`config.mk`:
```
export PLATFORM = ihp-sg13g2
export DESIGN_NAME = truth_table_sweeper
export DESIGN_NICKNAME = d
export VERILOG_FILES = /design/src/rtl/truth_table_sweeper.sv
export SDC_FILE = /design/constraint.sdc
export NUM_CORES = 1
export LEC_CHECK = 0
export BUFFER_PORTS_ARGS = -buffer_cell sg13g2_buf_2
export CAP_MARGIN = 20
export CORE_MARGIN = 20
export CORE_UTILIZATION = 30
export DETAILED_ROUTE_END_ITERATION = 7
export SYNTH_ARGS = -nofsm -noshare
export SYNTH_HDL_FRONTEND = slang
export SYNTH_SLANG_ARGS = --single-unit
```
`constraint.sdc`:
```
create_clock -name clk -period 1.7 [get_ports clk]
set_input_delay 0.17 -clock clk [delete_from_list [all_inputs] [get_ports clk]]
set_output_delay 0.17 -clock clk [all_outputs]
set_load 0.005 [all_outputs]
```
`src/rtl/truth_table_sweeper.sv`:
```
// rtl/truth_table_sweeper.sv - exhaustive 16-vector sweep of a 4-input function against an expected truth table
`timescale 1ns/1ps

module truth_table_sweeper #(
  parameter int SETTLE = 1
) (
  input  logic        clk,
  input  logic        rst_n,
  input  logic        start,
  input  logic [15:0] expected,
  input  logic        s_in,
  output logic        x,
  output logic        y,
  output logic        w,
  output logic        z,
  output logic        busy,
  output logic        done,
  output logic        pass,
  output logic [4:0]  err_count,
  output logic [3:0]  first_err,
  output logic        first_err_valid
);

  typedef enum logic [1:0] {
    S_IDLE,
    S_DRIVE,
    S_SAMPLE,
    S_DONE
  } state_t;

  // Last value of the settle counter before moving on to SAMPLE.
  localparam logic [3:0] SETTLE_LAST = 4'(SETTLE - 1);

  state_t      r_state;
  logic [15:0] r_exp;
  logic [3:0]  r_idx;
  logic [3:0]  r_settle;
  logic [3:0]  r_vec;
  logic        r_busy;
  logic        r_done;
  logic        r_pass;
  logic [4:0]  r_err_count;
  logic [3:0]  r_first_err;
  logic        r_first_err_valid;

  logic        w_mismatch;
  logic [4:0]  w_err_next;

  // Mismatch is only consumed at the SAMPLE closing edge, so s_in never reaches an output combinationally.
  assign w_mismatch = (s_in != r_exp[r_idx]);
  assign w_err_next = r_err_count + {4'd0, w_mismatch};

  // Sweep controller: every output is a register updated here.
  always_ff @(posedge clk or negedge rst_n) begin
    if (!rst_n) begin
      r_state           <= S_IDLE;
      r_exp             <= 16'd0;
      r_idx             <= 4'd0;
      r_settle          <= 4'd0;
      r_vec             <= 4'd0;
      r_busy            <= 1'b0;
      r_done            <= 1'b0;
      r_pass            <= 1'b0;
      r_err_count       <= 5'd0;
      r_first_err       <= 4'd0;
      r_first_err_valid <= 1'b0;
    end else begin
      case (r_state)
        S_IDLE: begin
          if (start) begin
            r_exp             <= expected;
            r_idx             <= 4'd0;
            r_settle          <= 4'd0;
            r_vec             <= 4'd0;
            r_busy            <= 1'b1;
            r_pass            <= 1'b0;
            r_err_count       <= 5'd0;
            r_first_err       <= 4'd0;
            r_first_err_valid <= 1'b0;
            r_state           <= S_DRIVE;
          end
        end
        S_DRIVE: begin
          if (r_settle == SETTLE_LAST) begin
            r_state <= S_SAMPLE;
          end else begin
            r_settle <= r_settle + 4'd1;
          end
        end
        S_SAMPLE: begin
          r_err_count <= w_err_next;
          if (w_mismatch && !r_first_err_valid) begin
            r_first_err       <= r_idx;
            r_first_err_valid <= 1'b1;
          end
          if (r_idx == 4'd15) begin
            // Final vector: pass must reflect this sample's mismatch too, hence w_err_next.
            r_busy  <= 1'b0;
            r_vec   <= 4'd0;
            r_done  <= 1'b1;
            r_pass  <= (w_err_next == 5'd0);
            r_state <= S_DONE;
          end else begin
            r_idx    <= r_idx + 4'd1;
            r_vec    <= r_idx + 4'd1;
            r_settle <= 4'd0;
            r_state  <= S_DRIVE;
          end
        end
        S_DONE: begin
          r_done  <= 1'b0;
          r_state <= S_IDLE;
        end
        default: begin
          r_state <= S_IDLE;
        end
      endcase
    end
  end

  assign {x, y, w, z}    = r_vec;
  assign busy            = r_busy;
  assign done            = r_done;
  assign pass            = r_pass;
  assign err_count       = r_err_count;
  assign first_err       = r_first_err;
  assign first_err_valid = r_first_err_valid;

endmodule

```
==> metrics.csv <==
stage,metric,value,unit
logic_synthesis,ys_seq_area_share,55.4,%
sta,worst_pin_slew,0.294,ns
clock_tree,clk_pin_slew,0.04,ns
place,portBuffers,36,
cells_and_area,design_area,4270,sq um
route,initialDrtViolationCount,72,
cells_and_area,area_growth,12.2,%
sta,final.setup_skew,0.00498,ns
logic_synthesis,ys_ff_latch,43,
sta,drv_fanout,0,
pwr,pwr-share-clk,13.1,%
clock_tree,cts.path.max_buffers,2,
hold_path,hp-class,primary input to async pin,
pwr,pwr-share-comb,26.7,%
floorplan,tapCellCount,0,
global_route,grt_max_degree,9,
pwr,p_leak,519,nW
cells_and_area,fillerInstances,811,
logic_synthesis,synth_cell_type_count,27,
job,cap_violations,0,
place,dpl_cell_area,4110,sq um
critical_path,path_class,flip-flop to flip-flop,
cells_and_area,fin_util,34.7,%
critical_path,worst_setup_path_end_kind,flip-flop,
cells_and_area,antennaDiodeCount,0,
route,wl_metal4,66,microns
global_route,grt_overflow,0,
critical_path,crit_chain,"mux4_1, mux4_1, xor2_1, buf_1, buf_1, a21o_1, nand3_1",
logic_synthesis,synth.most_common_cell,dfrbpq_1,
pwr,intPower,0.00249,W
cells_and_area,fin_nets,259,
critical_path,cpPeakStageDelay,0.34,ns
clock_tree,cts_made_buffers,9,
clock_tree,ctsResizeCount,0,
critical_path,critPathMaxFanout,7,
clock_tree,cts_root_buffer,buf_4,
pwr,p_sw_share,24.6,%
logic_synthesis,syn_area,3800,sq um
pwr,ir_worst_vdd,6.71,mV
cells_and_area,drive_above_1_share,18.6,%
route,vias,1468,
place,place.gp.congestion,0.505,
pwr,p_switching,0.000809,W
logic_synthesis,synth_common_cells,"43 x dfrbpq_1, 23 x o21ai_1, 21 x mux2_1",
floorplan,io_pins,37,
logic_synthesis,synth_top_area_cell,dfrbpq_1,
route,detail_route.wl_per_cell,26.9,microns
sta,finalCritPeriodShare,92.0,%
route,viasPerCell,6.07,
critical_path,critPathRequiredTime,1.81,ns
floorplan,die_w,153,microns
pwr,sequentialPowerShare,60.3,%
cells_and_area,final-seq-area,2110,sq um
sta,finalSetupViolCount,0,
logic_synthesis,synth_area_leaders,"dfrbpq_1 55%, mux2_1 10%, o21ai_1 5.5%",
sta,finalCriticalPeriod,1.56,ns
logic_synthesis,synth-warning-count,1,
sta,fmax,639,MHz
logic_synthesis,avgSynthCellArea,20.8,sq um
clock_tree,clk_latency,0.23,ns
floorplan,fp.dieH,153,microns
global_route,grt_pass1_wl,9960,microns
sta,fin_ws,0.136,ns
global_route,antenna_found_initial,0,
sta,hold_ws,0.126,ns
clock_tree,cts_tree,built,
global_route,grt_pass1_vias,1523,
critical_path,worstReg2RegStart,r_idx[3]$_DFFE_PN0P_,
critical_path,path_delay_family,multiplexers,
status,status,completed,
route,first_pass_iters,4,
critical_path,cp.arrival,1.67,ns
sta,rsz0062_at_grt,no,
logic_synthesis,synth_cells,183,
route,drc_errors,0,
place,hpwl,5020,microns
critical_path,crit_buf_inv,2,
floorplan,die_area,23300,sq um
place,place_ws,0.157,ns
clock_tree,cts.htree.levels,3,
sta,maxSlewViolCount,0,
route,drt-metal2-wl,3330,microns
clock_tree,postCtsHoldBufs,0,
floorplan,start_util,30.9,%
logic_synthesis,synth_top_flop_cell,dfrbpq_1,
route,wl_metal3,3120,microns
critical_path,startpoint,r_idx[3]$_DFFE_PN0P_,
critical_path,crit_slowest_cell,dfrbpq_1,
sta,setup_tns,0,ns
global_route,grtUsageTotal,3.92,%
route,drtAntennaViolNets,0,
route,drt-total-wl,6520,microns
critical_path,start_kind,flip-flop,
floorplan,core,12300,sq um
clock_tree,cts_setup_buffers,0,
clock_tree,cts.sinks,43,
pwr,power_density,772,nW/um^2
logic_synthesis,synth_fp_nets,203,
sta,slew_headroom,88.3,%
sta,hold_viol_final,0,
logic_synthesis,yosysTopAreaCellShare,55.4,%
cells_and_area,multi_input_area,1520,sq um
floorplan,row_count,29,
==> layout make-up <==
cell class,instances,share of cell area (%)
timing repair buffer,54,10.7
multi-input combinational,126,35.6
clock inverter,5,0.638
inverter,5,0.638
sequential,43,49.4
clock buffer,9,3.06
==> metrics by stage <==
step | power [W] | instances
2_1_floorplan | 0.00264 | 183
3_3_place_gp | 0.00289 | 228
3_5_place_dp | 0.00290 | 228
4_1_cts | 0.00333 | 242
5_1_grt | 0.00346 | 242
6_report | 0.00329 | 242
==> cells by family (layout without fill, tap and decap cells) <==
kind of cell | count (synthesis) | in the layout | share of synthesized area (%)
AND/OR/NAND/NOR | 59 | 59 | 13.5
flip-flops | 43 | 43 | 55.4
AO/OA/AOI/OAI | 34 | 34 | 8.68
multiplexers | 26 | 26 | 15.0
buffers and inverters | 14 | 73 | 4.68
XOR/XNOR | 7 | 7 | 2.67
==> final timing paths <==
kind / end / slack (ns) / cells past startpoint
max in group asynchronous: err_count[2]$_DFFE_PN0P_ / 1.00 / 3
worst min-delay path: r_exp[2]$_DFFE_PN0P_ / 0.13 / 1
worst max register to register: err_count[3]$_DFFE_PN0P_ / 0.14 / 7
min in group clk: r_exp[0]$_DFFE_PN0P_ / 0.13 / 2
worst max-delay path: err_count[3]$_DFFE_PN0P_ / 0.14 / 7
worst min register to register: r_vec[2]$_DFFE_PN0P_ / 0.29 / 2
==> cells in the final DEF, fill, tap and decap left out, types with 5 or more instances in the layout <==
cell type  count
dfrbpq_1      43
buf_2         36
o21ai_1       23
mux2_1        21
nand2_1       18
buf_1         18
inv_1         10
nand3_1        9
buf_4          9
nor2b_1        7
mux4_1         5
nand2b_1       5
nor2_1         5
a21o_1         5
and2_1         5
==> power groups by stage <==
| stage | sequential [W] | combinational [W] | clock, W |
|---|---|---|---|
| final | 0.00199 | 0.000879 | 0.000430 |
| after global routing | 0.00202 | 0.000962 | 0.000481 |
| after CTS | 0.00200 | 0.000888 | 0.000445 |
| after detailed placement | 0.00201 | 0.000887 | 0 |
| after global placement | 0.00201 | 0.000874 | 0 |
| after floorplan | 0.00194 | 0.000705 | 0 |
==> state kept, by name, summed over array words and instances, names as in the netlist, 2 cells and up <==
signal,cells
err_count,5
first_err,4
r_settle,4
r_exp,16
r_state,2
r_idx,4
r_vec,4
==> metal layers <==
metal   vias to the layer above  part of all wire (%)  global-route usage [%]
Metal3                       15                    48                    6.72
Metal2                      654                    51                    9.24
Metal5                        -                     0                       0
Metal4                        0                   1.0                       0
Metal1                      799                     -                       -
Note: power is estimated with default switching activity, not from simulation.
